This design was run with a modified .lib file in place of the original IHP SG13G2 PDK's. Gate delays, capacitances and power were changed (see the excerpt below), so these are not the results of the original IHP SG13G2. The PDK's .lef, .gds and wire RC files are unchanged.

<file path="src/rtl/prml_pkg.sv">
// Shared PRML trellis definitions: encoder phases, trellis state type, and the
// codeword / next-state table (also used by the decoder's error checks).
package prml_pkg;

  typedef enum logic [2:0] {
    PH_IDLE,
    PH_SYM1,
    PH_SYM2,
    PH_TAIL1,
    PH_TAIL2
  } phase_t;

  typedef logic [1:0] trellis_t;

  // Returns {first, second} channel symbols for data bit d leaving state s.
  function automatic logic [1:0] codeword(trellis_t s, logic d);
    logic [1:0] cw;
    case (s)
      2'b00:   cw = d ? 2'b11 : 2'b00;
      2'b10:   cw = d ? 2'b00 : 2'b11;
      2'b11:   cw = d ? 2'b10 : 2'b01;
      default: cw = d ? 2'b01 : 2'b10;
    endcase
    return cw;
  endfunction

  // State holds {d[n-1], d[n-2]}: shift the new bit in, drop the oldest.
  function automatic trellis_t next_state(trellis_t s, logic d);
    return {d, s[1]};
  endfunction

endpackage

</file>
<file path="src/rtl/prml_trellis_map.sv">
// Combinational trellis lookup: codeword symbols and successor state for one bit.
module prml_trellis_map
  import prml_pkg::*;
(
  input  trellis_t   state,
  input  logic       data,
  output logic [1:0] sym_pair,
  output trellis_t   state_next
);

  assign sym_pair   = codeword(state, data);
  assign state_next = next_state(state, data);

endmodule

</file>
<file path="src/rtl/prml_encoder.sv">
// PRML channel encoder: one data bit in per codeword, two serial symbols out,
// optional zero tail after in_last to return the trellis to state 00.
module prml_encoder
  import prml_pkg::*;
#(
  parameter int unsigned TAIL_BITS = 2,
  parameter logic        IDLE_SYM  = 1'b0
) (
  input  logic     clock,
  input  logic     reset,
  input  logic     in_data,
  input  logic     in_valid,
  input  logic     in_last,
  output logic     in_ready,
  output logic     out,
  output logic     out_valid,
  output logic     sym_first,
  output logic     frame_done,
  output trellis_t enc_state
);

  // Handshake: a bit transfers on a rising edge where in_valid && in_ready.
  // in_ready is registered and never depends on in_valid; upstream holds
  // in_data/in_last stable until the transfer happens.

  localparam logic [3:0] TAIL_LOAD = 4'(TAIL_BITS);

  phase_t     phase, phase_n;
  trellis_t   enc_n;
  logic       second_q, second_n;
  logic       last_q, last_n;
  logic [3:0] tail_cnt, tail_n;
  logic       out_n, out_valid_n, sym_first_n, frame_done_n, in_ready_n;

  logic       accept, tail_start, map_data;
  logic [1:0] sym_pair;
  trellis_t   state_next;

  prml_trellis_map u_map (
    .state      (enc_state),
    .data       (map_data),
    .sym_pair   (sym_pair),
    .state_next (state_next)
  );

  always_ff @(posedge clock) begin
    if (reset) begin
      phase      <= PH_IDLE;
      enc_state  <= 2'b00;
      second_q   <= 1'b0;
      last_q     <= 1'b0;
      tail_cnt   <= 4'd0;
      out        <= IDLE_SYM;
      out_valid  <= 1'b0;
      sym_first  <= 1'b0;
      frame_done <= 1'b0;
      in_ready   <= 1'b1;
    end else begin
      phase      <= phase_n;
      enc_state  <= enc_n;
      second_q   <= second_n;
      last_q     <= last_n;
      tail_cnt   <= tail_n;
      out        <= out_n;
      out_valid  <= out_valid_n;
      sym_first  <= sym_first_n;
      frame_done <= frame_done_n;
      in_ready   <= in_ready_n;
    end
  end

  always_comb begin
    phase_n      = phase;
    enc_n        = enc_state;
    second_n     = second_q;
    last_n       = last_q;
    tail_n       = tail_cnt;
    out_n        = IDLE_SYM;
    out_valid_n  = 1'b0;
    sym_first_n  = 1'b0;
    frame_done_n = 1'b0;

    accept     = in_valid && in_ready;
    // A tail codeword starts after the last data SYM2 or after a tail SYM2,
    // as long as tail bits remain.
    tail_start = ((phase == PH_SYM2 && last_q) || phase == PH_TAIL2) && (tail_cnt != 4'd0);
    map_data   = tail_start ? 1'b0 : in_data;

    unique case (phase)
      PH_SYM1: begin
        phase_n      = PH_SYM2;
        out_n        = second_q;
        out_valid_n  = 1'b1;
        frame_done_n = last_q && (tail_cnt == 4'd0);
      end
      PH_TAIL1: begin
        phase_n      = PH_TAIL2;
        out_n        = second_q;
        out_valid_n  = 1'b1;
        tail_n       = tail_cnt - 4'd1;
        frame_done_n = (tail_cnt == 4'd1);
      end
      default: begin
        if (tail_start) begin
          phase_n     = PH_TAIL1;
          out_n       = sym_pair[1];
          second_n    = sym_pair[0];
          enc_n       = state_next;
          out_valid_n = 1'b1;
          sym_first_n = 1'b1;
          last_n      = 1'b0;
        end else if (accept && phase != PH_TAIL2) begin
          phase_n     = PH_SYM1;
          out_n       = sym_pair[1];
          second_n    = sym_pair[0];
          enc_n       = state_next;
          out_valid_n = 1'b1;
          sym_first_n = 1'b1;
          last_n      = in_last;
          tail_n      = in_last ? TAIL_LOAD : 4'd0;
        end else begin
          phase_n = PH_IDLE;
          last_n  = 1'b0;
        end
      end
    endcase

    // Ready in the coming cycle unless a tail will follow the current codeword.
    in_ready_n = (phase_n == PH_IDLE) ||
                 (phase_n == PH_SYM2 && !(last_n && tail_n != 4'd0));
  end

endmodule
</file>
<file path="config.mk">
export PLATFORM = ihp-sg13g2
export DESIGN_NAME = prml_encoder
export DESIGN_NICKNAME = d
export VERILOG_FILES = /design/src/rtl/prml_pkg.sv /design/src/rtl/prml_trellis_map.sv /design/src/rtl/prml_encoder.sv
export SDC_FILE = /design/constraint.sdc
export NUM_CORES = 1
export LEC_CHECK = 0
export ABC_AREA = 1
export BUFFER_PORTS_ARGS = -buffer_cell sg13g2_buf_1
export CAP_MARGIN = 30
export CORE_AREA = 17 17 80 83
export CTS_CLUSTER_SIZE = 6
export DETAILED_ROUTE_END_ITERATION = 6
export DIE_AREA = 0 0 97 100
export GPL_TIMING_DRIVEN = 0
export LIB_FILES = /design/modified/sg13g2_stdcell_typ_1p20V_25C.lib
export SLEW_MARGIN = 30
export SYNTH_ARGS = -nofsm -noshare
export SYNTH_HDL_FRONTEND = slang
export SYNTH_SLANG_ARGS = --single-unit
</file>
<file path="constraint.sdc">
create_clock -name clock -period 1.9 [get_ports clock]
set_clock_uncertainty 0.15 [all_clocks]
set_input_delay 0.38 -clock clock [delete_from_list [all_inputs] [get_ports clock]]
set_output_delay 0.38 -clock clock [all_outputs]
set_load 0.01 [all_outputs]
</file>
<file path="ihp-sg13g2_excerpts/config.mk">
# Some lines of ihp-sg13g2/config.mk
# The design's config.mk overrides what is set with ?=.
export DONT_USE_CELLS += \
sg13g2_lgcp_1 \
sg13g2_sighold \
sg13g2_slgcp_1 \
sg13g2_dfrbp_2
export IO_PLACER_V ?= Metal2
export IO_PLACER_H ?= Metal3
export CORE_MARGIN ?= 17.5
export PLACE_DENSITY ?= 0.65
export MIN_ROUTING_LAYER    ?= Metal2
export MAX_ROUTING_LAYER    ?= Metal5
</file>
<file path="ihp-sg13g2_excerpts/tech.lef">
# Some lines of ihp-sg13g2/lef/sg13g2_tech.lef
LAYER Metal1
  TYPE ROUTING ;
  DIRECTION HORIZONTAL ;
  PITCH 0.42 ;
  WIDTH 0.16 ;
END Metal1
LAYER Metal2
  TYPE ROUTING ;
  DIRECTION VERTICAL ;
  PITCH 0.48 ;
  WIDTH 0.20 ;
END Metal2
LAYER Metal3
  TYPE ROUTING ;
  DIRECTION HORIZONTAL ;
  PITCH 0.42 ;
  WIDTH 0.20 ;
END Metal3
LAYER Metal4
  TYPE ROUTING ;
  DIRECTION VERTICAL ;
  PITCH 0.48 ;
  WIDTH 0.20 ;
END Metal4
LAYER Metal5
  TYPE ROUTING ;
  DIRECTION HORIZONTAL ;
  PITCH 0.42 ;
  WIDTH 0.20 ;
END Metal5
# Some lines of ihp-sg13g2/lef/sg13g2_stdcell.lef
SITE CoreSite
  CLASS CORE ;
  SIZE 0.48 BY 3.78 ;
END CoreSite
</file>
<file path="ihp-sg13g2_excerpts/setRC.tcl">
# Some lines of ihp-sg13g2/setRC.tcl
# Resistance in kohm and capacitance in pF, per um of wire. Final timing uses extracted values instead.
set_layer_rc -layer Metal2 -resistance 2.53519E-03 -capacitance 1.69121E-04
set_layer_rc -layer Metal3 -resistance 1.54329E-03 -capacitance 1.82832E-04
set_layer_rc -layer Metal4 -resistance 6.31424E-04 -capacitance 1.66454E-04
set_layer_rc -layer Metal5 -resistance 6.84051E-04 -capacitance 8.57431E-05
set_wire_rc -signal -resistance 2.07259E-03 -capacitance 1.73072E-04
set_wire_rc -clock -resistance 2.48603E-03 -capacitance 1.44812E-04
</file>
<file path="ihp-sg13g2_excerpts/modified/cells.lib">
/* modified .lib (not the original values) */
/* Excerpt of the modified library that the flow read. Cells: for some kinds of gate, the type with
   the most instances after synthesis. It also covers part of the worst setup path after synthesis.
   Some of that path's arcs have their delay table, with only the index points near the path's slews
   and loads. Of an arc's conditions, only those that set its delay on the path are kept. The other
   tables are samples, cut to their first index points. Everything else is left out. */
/* /design/modified/sg13g2_stdcell_typ_1p20V_25C.lib (modified) */
library (sg13g2_stdcell_typ_1p20V_25C) {
  delay_model : table_lookup;
  capacitive_load_unit (1,pf);
  leakage_power_unit : "1pW";
  time_unit : "1ns";
  voltage_unit : "1V";
  nom_voltage : 1.2;
  power_lut_template (POWER_7x7ds1) {
    variable_1 : input_transition_time;
    variable_2 : total_output_net_capacitance;
  }
  lu_table_template (TIMING_DELAY_7x7ds1) {
    variable_1 : input_net_transition;
    variable_2 : total_output_net_capacitance;
  }
  power_lut_template (passive_POWER_7x1ds1) {
    variable_1 : input_transition_time;
  }
  cell (sg13g2_a21oi_1) {
    area : 9.072;
    cell_leakage_power : 76.6996;
    pin (Y) {
      direction : "output";
      function : "!((A1*A2)+B1)";
      timing () {
        related_pin : "A1";
        timing_sense : negative_unate;
        timing_type : combinational;
        cell_rise (TIMING_DELAY_7x7ds1) {
          index_1 ("0.0186, 0.0966");
          index_2 ("0.001, 0.0234, 0.039");
          values ( \
            "0.0947586, 0.36098, 0.542847", \
            "0.146749, 0.426547, 0.60927" \
          );
        }
      }
    }
    pin (A1) {
      direction : "input";
      capacitance : 0.0020796;
      rise_capacitance : 0.00206028;
      fall_capacitance : 0.00209892;
    }
    pin (A2) {
      direction : "input";
      capacitance : 0.00210415;
      rise_capacitance : 0.00213612;
      fall_capacitance : 0.00207218;
    }
    pin (B1) {
      direction : "input";
      capacitance : 0.00198602;
      rise_capacitance : 0.00203467;
      fall_capacitance : 0.00193738;
    }
  }
  cell (sg13g2_and2_1) {
    area : 9.072;
    cell_leakage_power : 101.831;
    pin (X) {
      direction : "output";
      function : "(A*B)";
      timing () {
        related_pin : "A";
        timing_sense : positive_unate;
        timing_type : combinational;
        cell_rise (TIMING_DELAY_7x7ds1) {
          index_1 ("0.0186, 0.0966");
          index_2 ("0.001, 0.0234, 0.039");
          values ( \
            "0.0749162, 0.152643, 0.202027", \
            "0.111291, 0.190117, 0.239415" \
          );
        }
      }
    }
    pin (A) {
      direction : "input";
      capacitance : 0.00251713;
      rise_capacitance : 0.00251893;
      fall_capacitance : 0.00251533;
    }
    pin (B) {
      direction : "input";
      capacitance : 0.00251076;
      rise_capacitance : 0.0025636;
      fall_capacitance : 0.00245791;
    }
  }
  cell (sg13g2_buf_1) {
    area : 7.2576;
    cell_leakage_power : 83.8409;
    pin (X) {
      direction : "output";
      function : "A";
      timing () {
        related_pin : "A";
        timing_sense : positive_unate;
        timing_type : combinational;
        cell_rise (TIMING_DELAY_7x7ds1) {
          index_1 ("0.0186, 0.0966, 0.174");
          index_2 ("0.001, 0.0234");
          values ( \
            "0.0715693, 0.166054", \
            "0.119483, 0.214888", \
            "0.149455, 0.245922" \
          );
        }
      }
    }
    pin (A) {
      direction : "input";
      capacitance : 0.00160701;
      rise_capacitance : 0.00162784;
      fall_capacitance : 0.00158618;
    }
  }
  cell (sg13g2_dfrbpq_1) {
    area : 48.9888;
    cell_leakage_power : 306.31;
    pin (Q) {
      direction : "output";
      function : "IQ";
      timing () {
        related_pin : "CLK";
        timing_sense : non_unate;
        timing_type : rising_edge;
        cell_fall (TIMING_DELAY_7x7ds1) {
          index_1 ("0.0186, 0.0966");
          index_2 ("0.001, 0.0234");
          values ( \
            "0.206742, 0.280218", \
            "0.257138, 0.330783" \
          );
        }
      }
    }
    pin (CLK) {
      direction : "input";
      capacitance : 0.00240962;
      rise_capacitance : 0.00258333;
      fall_capacitance : 0.00220696;
      internal_power () {
        rise_power (passive_POWER_7x1ds1) {
          index_1 ("0.0186, 0.0966, 0.174");
          values ( \
            "0.0163493, 0.0157775, 0.0158166" \
          );
        }
      }
    }
    pin (D) {
      direction : "input";
      capacitance : 0.00123507;
      rise_capacitance : 0.00122629;
      fall_capacitance : 0.00124386;
    }
    pin (RESET_B) {
      direction : "input";
      capacitance : 0.00442539;
      rise_capacitance : 0.00443403;
      fall_capacitance : 0.00441819;
    }
    ff (IQ,IQN) {
      clear : "RESET_B'";
      clocked_on : "CLK";
      next_state : "D";
    }
  }
  cell (sg13g2_inv_1) {
    area : 5.4432;
    cell_leakage_power : 32.7617;
    pin (Y) {
      direction : "output";
      function : "!(A)";
      timing () {
        related_pin : "A";
        timing_sense : negative_unate;
        timing_type : combinational;
        cell_rise (TIMING_DELAY_7x7ds1) {
          index_1 ("0.0186, 0.0966");
          index_2 ("0.001, 0.0234, 0.039");
          values ( \
            "0.0322866, 0.133288, 0.201175", \
            "0.0625384, 0.199985, 0.270577" \
          );
        }
      }
      internal_power () {
        related_pin : "A";
        rise_power (POWER_7x7ds1) {
          index_1 ("0.0186, 0.0966");
          index_2 ("0.001, 0.0234, 0.039");
          values ( \
            "0.00194351, 0.00249924, 0.0024916", \
            "0.00194294, 0.00218989, 0.00228801" \
          );
        }
      }
    }
    pin (A) {
      direction : "input";
      capacitance : 0.00232263;
      rise_capacitance : 0.00236455;
      fall_capacitance : 0.00228073;
    }
  }
  cell (sg13g2_nand2_1) {
    area : 7.2576;
    cell_leakage_power : 56.0595;
    pin (Y) {
      direction : "output";
      function : "!(A*B)";
      timing () {
        related_pin : "A";
        timing_sense : negative_unate;
        timing_type : combinational;
        cell_fall (TIMING_DELAY_7x7ds1) {
          index_1 ("0.0966, 0.174, 0.3294");
          index_2 ("0.001, 0.0234");
          values ( \
            "0.066164, 0.206999", \
            "0.0822159, 0.251497", \
            "0.104168, 0.321444" \
          );
        }
      }
      internal_power () {
        related_pin : "B";
        rise_power (POWER_7x7ds1) {
          index_1 ("0.0186, 0.0966");
          index_2 ("0.001, 0.0234, 0.039");
          values ( \
            "0.00243605, 0.0026203, 0.00258948", \
            "0.00224554, 0.0024503, 0.00245679" \
          );
        }
      }
    }
    pin (A) {
      direction : "input";
      capacitance : 0.00256848;
      rise_capacitance : 0.0026056;
      fall_capacitance : 0.00253136;
    }
    pin (B) {
      direction : "input";
      capacitance : 0.00265053;
      rise_capacitance : 0.00275547;
      fall_capacitance : 0.00254558;
    }
  }
  cell (sg13g2_nand2_2) {
    area : 10.8864;
    pin (Y) {
      direction : "output";
      function : "!(A*B)";
      timing () {
        related_pin : "A";
        timing_sense : negative_unate;
        timing_type : combinational;
        cell_rise (TIMING_DELAY_7x7ds1) {
          index_1 ("0.0186, 0.0966");
          index_2 ("0.001, 0.0468");
          values ( \
            "0.025556, 0.108366", \
            "0.0487149, 0.16169" \
          );
        }
      }
    }
    pin (A) {
      direction : "input";
      capacitance : 0.00497654;
      rise_capacitance : 0.00505896;
      fall_capacitance : 0.00489414;
    }
    pin (B) {
      direction : "input";
      capacitance : 0.00508469;
      rise_capacitance : 0.00529756;
      fall_capacitance : 0.00487182;
    }
  }
  cell (sg13g2_nand3b_1) {
    area : 12.7008;
    pin (Y) {
      direction : "output";
      function : "!(!A_N*B*C)";
      timing () {
        related_pin : "B";
        timing_sense : negative_unate;
        timing_type : combinational;
        cell_fall (TIMING_DELAY_7x7ds1) {
          index_1 ("0.0186, 0.0966");
          index_2 ("0.001, 0.0234");
          values ( \
            "0.0702894, 0.240525", \
            "0.101285, 0.282424" \
          );
        }
      }
    }
    pin (A_N) {
      direction : "input";
      capacitance : 0.00197808;
      rise_capacitance : 0.00200474;
      fall_capacitance : 0.00195141;
    }
    pin (B) {
      direction : "input";
      capacitance : 0.00264605;
      rise_capacitance : 0.00274012;
      fall_capacitance : 0.00255197;
    }
    pin (C) {
      direction : "input";
      capacitance : 0.00266096;
      rise_capacitance : 0.00276892;
      fall_capacitance : 0.00255299;
    }
  }
  cell (sg13g2_nor2_1) {
    area : 7.2576;
    cell_leakage_power : 45.6079;
    pin (Y) {
      direction : "output";
      function : "!(A+B)";
    }
    pin (A) {
      direction : "input";
      capacitance : 0.00215888;
      rise_capacitance : 0.00213865;
      fall_capacitance : 0.00217912;
    }
    pin (B) {
      direction : "input";
      capacitance : 0.00207253;
      rise_capacitance : 0.00212487;
      fall_capacitance : 0.00202019;
    }
  }
  cell (sg13g2_nor2_2) {
    area : 10.8864;
    pin (Y) {
      direction : "output";
      function : "!(A+B)";
      timing () {
        related_pin : "A";
        timing_sense : negative_unate;
        timing_type : combinational;
        cell_rise (TIMING_DELAY_7x7ds1) {
          index_1 ("0.0186, 0.0966, 0.174");
          index_2 ("0.001, 0.0234, 0.039");
          values ( \
            "0.0559403, 0.150808, 0.215215", \
            "0.0890739, 0.194395, 0.259932", \
            "0.105918, 0.228237, 0.297596" \
          );
        }
      }
    }
    pin (A) {
      direction : "input";
      capacitance : 0.00412036;
      rise_capacitance : 0.0040879;
      fall_capacitance : 0.00415282;
    }
    pin (B) {
      direction : "input";
      capacitance : 0.00397907;
      rise_capacitance : 0.0040833;
      fall_capacitance : 0.00387483;
    }
  }
  cell (sg13g2_o21ai_1) {
    area : 9.072;
    cell_leakage_power : 79.7832;
    pin (Y) {
      direction : "output";
      function : "!((A1+A2)*B1)";
      timing () {
        related_pin : "A1";
        timing_sense : negative_unate;
        timing_type : combinational;
        cell_rise (TIMING_DELAY_7x7ds1) {
          index_1 ("0.0186, 0.0966, 0.174");
          index_2 ("0.001, 0.0234, 0.039");
          values ( \
            "0.118978, 0.398056, 0.589152", \
            "0.16972, 0.455737, 0.647336", \
            "0.202714, 0.505102, 0.697402" \
          );
        }
      }
    }
    pin (A1) {
      direction : "input";
      capacitance : 0.00232637;
      rise_capacitance : 0.00239028;
      fall_capacitance : 0.00226245;
    }
    pin (A2) {
      direction : "input";
      capacitance : 0.00230501;
      rise_capacitance : 0.002434;
      fall_capacitance : 0.00217603;
    }
    pin (B1) {
      direction : "input";
      capacitance : 0.00221464;
      rise_capacitance : 0.00227674;
      fall_capacitance : 0.00215255;
    }
  }
  cell (sg13g2_tiehi) {
    area : 7.2576;
    cell_leakage_power : 26.1297;
    pin (L_HI) {
      direction : "output";
      function : "1";
    }
  }
  cell (sg13g2_xnor2_1) {
    area : 14.5152;
    cell_leakage_power : 70.1161;
    pin (Y) {
      direction : "output";
      function : "!(A^B)";
      timing () {
        related_pin : "B";
        timing_sense : positive_unate;
        timing_type : combinational;
        when : "A";
        cell_rise (TIMING_DELAY_7x7ds1) {
          index_1 ("0.0966, 0.174");
          index_2 ("0.001, 0.0234, 0.039");
          values ( \
            "0.166549, 0.279979, 0.351701", \
            "0.201987, 0.316901, 0.388966" \
          );
        }
      }
    }
    pin (A) {
      direction : "input";
      capacitance : 0.00522826;
      rise_capacitance : 0.00525913;
      fall_capacitance : 0.0051974;
    }
    pin (B) {
      direction : "input";
      capacitance : 0.00473213;
      rise_capacitance : 0.00475194;
      fall_capacitance : 0.00471232;
    }
  }
}
</file>
The following results are with the modified .lib, not the original.
**Word-level counts from Yosys, hierarchy flattened**

Index checks and enable logic that the tools add are counted.

- Input bits: 5
- Register bits: 16
- Logic and storage cells: 67

- Equality and inequality tests: 9
- Bitwise gates (word level): 1
- Multiplexer cells: 27
- Reduce and logical (&&, ||, !) cells: 19
- $add $sub $neg: 1

Operator list:

| operator | count |
|---|---|
| 2-bit 2-to-1 mux | 8 |
| 1-bit 2-to-1 mux | 13 |
| 3-bit by 2-bit == test with 1-bit output (second input constant) | 3 |
| 4-bit 2-to-1 mux | 2 |
| 4-bit one-hot mux with 2 select lines | 1 |
| 4-bit nonzero test | 2 |
| 1-bit logical AND | 7 |
| 2-bit one-hot mux with 3 select lines | 1 |
| 3-bit one-hot mux with 2 select lines | 1 |
| 2-bit == test (second input constant) | 2 |
| 4-bit by 1-bit == test with 1-bit output (second input constant) | 1 |
| 4-bit logical NOT | 1 |
| 4-bit by 1-bit subtractor with 4-bit output (second input constant) | 1 |
| 3-bit by 1-bit == test with 1-bit output (second input constant) | 1 |
| 3-bit == test (second input constant) | 1 |
| 3-bit logical NOT | 1 |
| 3-bit inequality test (second input constant) | 1 |
| 3-bit OR reduction | 1 |
| 2-bit logical NOT | 1 |
| 1-bit logical OR | 2 |
| 1-bit one-hot mux with 2 select lines | 1 |
| 2-bit AND reduction | 1 |
| 2-bit nonzero test | 1 |
| 2-bit OR reduction | 1 |
| 2 further kinds | 2 |

**Longest topological paths before layout**

- Word-level depth: 11
- Mapped depth: 14
- Mapped depth without buffers: 14

**By module**

A second synthesis with hierarchy kept.

- Cells, all modules: 116
- Area total of the unflattened synthesis: 1,580.3 um2

By module, submodules not included:

| module | times used | cells each | area an instance (um2) |
|---|---|---|---|
| prml_encoder | 1 | 103 | 1,480.5 |
| prml_trellis_map | 1 | 13 | 99.8 |

**Least setup slack after synthesis**

Ideal clock, no wire load.

- Kind: reg2reg
- Start: register tail_cnt[1]
- End: register out
- Data arrival time: 1.204 ns
- Stages on the path, launching flop included: 9
- Data required time: 1.586 ns
- Setup time: 0.164 ns
- Period minus slack after synthesis: 1.519 ns
- Path slack: 0.381 ns
- Cell sequence: dfrbpq_1 -> nor2_2 -> nand3b_1 -> nand2_2 -> nand2_2 -> xor2_1 -> xnor2_1 -> nand2_1 -> nand2_2

- Longest elaborated chain between the ends: 8

Ends and longest elaborated chain:

| element | line | RTL |
|---|---|---|
| start: declaration | prml_encoder.sv:32 | `logic [3:0] tail_cnt, tail_n;` |
| start signal: assignment | prml_encoder.sv:63 | `tail_cnt <= tail_n;` |
| 4-bit nonzero test * | prml_encoder.sv:86 | `tail_start = ((phase == PH_SYM2 && last_q) \|\| phase == PH_TAIL2) && (tail_cnt != 4'd0);` |
| 1-bit logical AND * | prml_encoder.sv:86 |  |
| 1-bit 2-to-1 mux | prml_encoder.sv:87 | `map_data = tail_start ? 1'b0 : in_data;` |
| 2-bit 2-to-1 mux, on equally long branches | n/a |  |
| 2-bit one-hot mux with 3 select lines | prml_pkg.sv:18 | `case (s)` |
| 1-bit 2-to-1 mux | prml_encoder.sv:112 | `end else if (accept && phase != PH_TAIL2) begin` |
| 1-bit 2-to-1 mux * | prml_encoder.sv:104 | `if (tail_start) begin` |
| 1-bit 2-to-1 mux * | prml_encoder.sv:89 | `unique case (phase)` |
| end signal: assignment | prml_encoder.sv:64 | `out <= out_n;` |
| end: declaration | prml_encoder.sv:15 | `output logic out,` |

Mark *: on every way between the ends. The rest lies on a longest branch, timed or not.
A chain may end at the register's enable or synchronous reset.

**Worst setup path after layout**

Same ends and word-level chain as after synthesis.

**Cells and area after synthesis, for the excerpt's cell types**

Cells by type:

| cell type | count | total area (um2) |
|---|---|---|
| nand2_1 | 28 | 203.2 |
| inv_1 | 17 | 92.5 |
| dfrbpq_1 | 16 | 783.8 |
| nand2_2 | 8 | 87.1 |
| nor2_1 | 6 | 43.5 |
| nor2_2 | 4 | 43.5 |
| o21ai_1 | 3 | 27.2 |
| xnor2_1 | 2 | 29.0 |
| a21oi_1 | 2 | 18.1 |
| and2_1 | 2 | 18.1 |
| nand3b_1 | 1 | 12.7 |
| buf_1 | 1 | 7.3 |
| tiehi | 1 | 7.3 |
| other types (10) | 23 | 226.8 |
| all cells | 114 | 1,600.3 |

**Worst setup path after synthesis, arc by arc**

Ideal clock, no wire load.

- Kind: reg2reg
- Launch clock arrival: 0.0000 ns

Arc by arc:

| cell type | pins | edges | slew at the input (ns) | fanout | output load (pF) | arc delay (ns) | arrival at the output (ns) |
|---|---|---|---|---|---|---|---|
| dfrbpq_1 | CLK->Q | rise->fall | 0.0000 | 4 | 0.0112 | 0.2283 | 0.2283 |
| nor2_2 | A->Y | fall->rise | 0.0588 | 3 | 0.0101 | 0.1137 | 0.3421 |
| nand3b_1 | B->Y | rise->fall | 0.0932 | 3 | 0.0096 | 0.1689 | 0.5110 |
| nand2_2 | B->Y | fall->rise | 0.1376 | 5 | 0.0174 | 0.1124 | 0.6234 |
| nand2_2 | A->Y | rise->fall | 0.0862 | 2 | 0.0070 | 0.0766 | 0.7000 |
| xor2_1 | B->X | fall->rise | 0.0565 | 2 | 0.0069 | 0.1639 | 0.8639 |
| xnor2_1 | B->Y | rise->rise | 0.1521 | 1 | 0.0026 | 0.2002 | 1.0640 |
| nand2_1 | A->Y | rise->fall | 0.1236 | 1 | 0.0049 | 0.0980 | 1.1620 |
| nand2_2 | A->Y | fall->rise | 0.0730 | 1 | 0.0012 | 0.0422 | 1.2042 |

- Data arrival time: 1.2042 ns
- Data required time: 1.5857 ns
- Path slack: 0.3815 ns

The following results are with the modified .lib, not the original.
==> results.yml <==
power:
  static-leakage-power_nw: 59.5
  p_switching_uw: 110
  intPower_uw: 789
  clock_power_share_pct: 13.6
  power.density_nw_per_um2: 482
  power_uw: 899
  p_seq_share_pct: 78.6
  ir_worst_vdd_mv: 3.75
  swShare_pct: 12.2
  power_frac_comb_pct: 7.7
cts:
  path_clk_slew_ns: 0.07
  cts_hold_buf: 0
  post_cts_resize_count: 0
  cts.sink_count: 16
  cts_inserted_buffers: 5
  h-tree-depth: 2
  cts-root-buf: "buf_2"
  cts_tree: "done"
  cts_buffer_depth: 2
  clock_latency_ns: 0.26
routing:
  metal2_length_mm: 1.23
  wl_per_cell_um: 16.5
  drt-initial-drc-count: 47
  wl_metal4_um: 128
  vias: 750
  drt_pass1_iterations: 4
  avgViaCountPerCell: 5.03
  drc: 0
  wl_metal3_mm: 1.10
  drt-total-wl_mm: 2.45
  antenna_left: 0
final_layout:
  regMostFlops: "tail_cnt"
  reg_top3: "tail_cnt x4, phase x3, enc_state x2"
  finalNetCount: 156
  final_util_pct: 49.4
  largest_reg_flops: 4
  area_delta_synth_final_pct: 16.4
  layout-drive-gt1-share_pct: 14.8
  nFillCells: 244
  antenna_cells: 0
critical_path:
  crit_required_ns: 1.85
  end_kind: "flop"
  startpoint_type: "flop"
  arrival_ns: 1.73
  r2r_cells: 8
  worst-path-max-fanout: 5
  critPathKind: "reg2reg"
synth:
  synth.distinct_cells: 23
  synthCells: 114
  synth_common_cells: "nand2_1, inv_1, dfrbpq_1, nand2_2, nand3_1"
  yosysTopAreaCell: "dfrbpq_1"
  synth-seq-cells: 16
  synth_top_area_share_pct: 49.0
  yosys-top-cells-area: "dfrbpq_1, nand2_1, inv_1, nand2_2, nand3_1"
  ys_seq_area_share_pct: 49.0
  synth-main-ff-cell: "dfrbpq_1"
  synth.most_common_cell: "nand2_1"
  syn_area_per_cell_um2: 14.0
  syn_area_um2: 1600
  ys_warn_count: 1
status:
  outcome: "completed"
floorplan:
  die_x_um: 97
  core_um2: 3770
  initial_core_util_pct: 42.4
  dieHeight_um: 100
  rows: 16
  io_pins: 12
  tap_cells: 0
  dieArea_um2: 9700
grt:
  grt_max_degree: 9
  grt_usage_pct: 3.98
  grt_pass1_vias: 764
  gr-total-overflow: 0
  antenna_found_initial: 0
  grt_first_pass_wirelength_mm: 3.92
sta:
  max_freq_mhz: 564
  hold_viol_final: 0
  worst_pin_slew_ns: 0.216
  slew_violations: 0
  whs_ns: 0.272
  setup_slack_ns: 0.126
  relSlewSlack_pct: 91.4
  period_minus_slack_ns: 1.77
  drv_fanout: 0
  fin_crit_sh_pct: 93.4
  finalSetupViolCount: 0
min_path:
  hold_depth: 2
  hold_path.class: "reg2reg"
placed_design:
  place.gp.congestion: 0.471
  pre_cts_ws_ns: 0.153
  hpwl_mm: 1.87
  port-buffer-count: 11
run:
  drv_cap: 0
[final cells by class]
class	instances	area, um^2	share of cell area [%]
Multi-Input combinational cell	75	670	35.9
Timing Repair Buffer	15	109	5.84
Inverter	21	132	7.11
Sequential cell	16	784	42.1
Buffer	1	7.26	0.389
Tie cell	16	116	6.23
Clock buffer	5	45.4	2.43
[routing by layer]
metal	share of wire [%]	vias up	global-route usage (%)
Metal5	0	-	0
Metal4	5.2	0	0.586
Metal3	45	16	6.57
Metal2	50	322	9.22
Metal1	-	412	-
[cells by family (layout without fill, tap and decap cells)]
| family | after synthesis | after routing | synth area share, % |
|---|---|---|---|
| AOI/OAI and AO/OA | 7 | 7 | 4.31 |
| xor gates and xnor gates | 3 | 3 | 2.72 |
| buffers and inverters | 22 | 42 | 8.73 |
| DFF | 16 | 16 | 49.0 |
| other | 1 | 16 | 0.454 |
| and+or+nand+nor | 65 | 65 | 34.8 |
[critical path: stages (launching register included)]
cell and delay (ns):
dfrbpq_1 0.29, nor2_2 0.14, nand3b_1 0.24, nand2_2 0.15, nand2_2 0.09, xor2_1 0.19, xnor2_1 0.21, nand2_1 0.11
nand2_2 0.05
[worst paths after layout]
kind / from / end / slack [ns]
max: tail_cnt[1]$_SDFF_PP0_ / out$_SDFF_PP0_ / 0.13
min: second_q$_SDFFE_PP0P_ / out$_SDFF_PP0_ / 0.27
max reg2reg: tail_cnt[1]$_SDFF_PP0_ / out$_SDFF_PP0_ / 0.13
min reg2reg: second_q$_SDFFE_PP0P_ / out$_SDFF_PP0_ / 0.27
[power by group through the flow]
stage	Sequential [mW]	Combinational, mW	Clock [mW]
after detailed placement	0.720	0.0689	0
after floorplan	0.722	0.0485	0
after global routing	0.706	0.0790	0.141
final	0.707	0.0696	0.122
after CTS	0.706	0.0696	0.129
after global placement	0.720	0.0671	0
[cell usage in the layout (no fill, tap or decap)]
cell	n
nand3b_1	1
o21ai_1	3
nor2_1	6
inv_2	1
nand2b_1	2
inv_4	3
nand2_2	8
and2_1	2
a21oi_1	2
nor2b_2	1
nor2_2	4
tiehi	16
nand3_1	7
xnor2_1	2
nand2_1	28
xor2_1	1
inv_1	17
dfrbpq_1	16
buf_2	5
buf_1	16
a22oi_1	1
nor2b_1	2
a21o_1	1
nor3_1	4
[through the flow]
step / TNS, ns / cell area, um^2 / cells
after CTS: 0 / 1840 / 146
after floorplan: 0 / 1710 / 129
after global placement: 0 / 1790 / 140
after global routing: -0.0158 / 1860 / 149
final: 0 / 1860 / 149
after detailed placement: 0 / 1800 / 141
[what timing repair did]
action	4_1_cts	5_1_grt
endpoints found under the hold margin	0	0
setup endpoints to repair	0	1
setup buffers	0	3
Power figures use the tool's default switching activity.
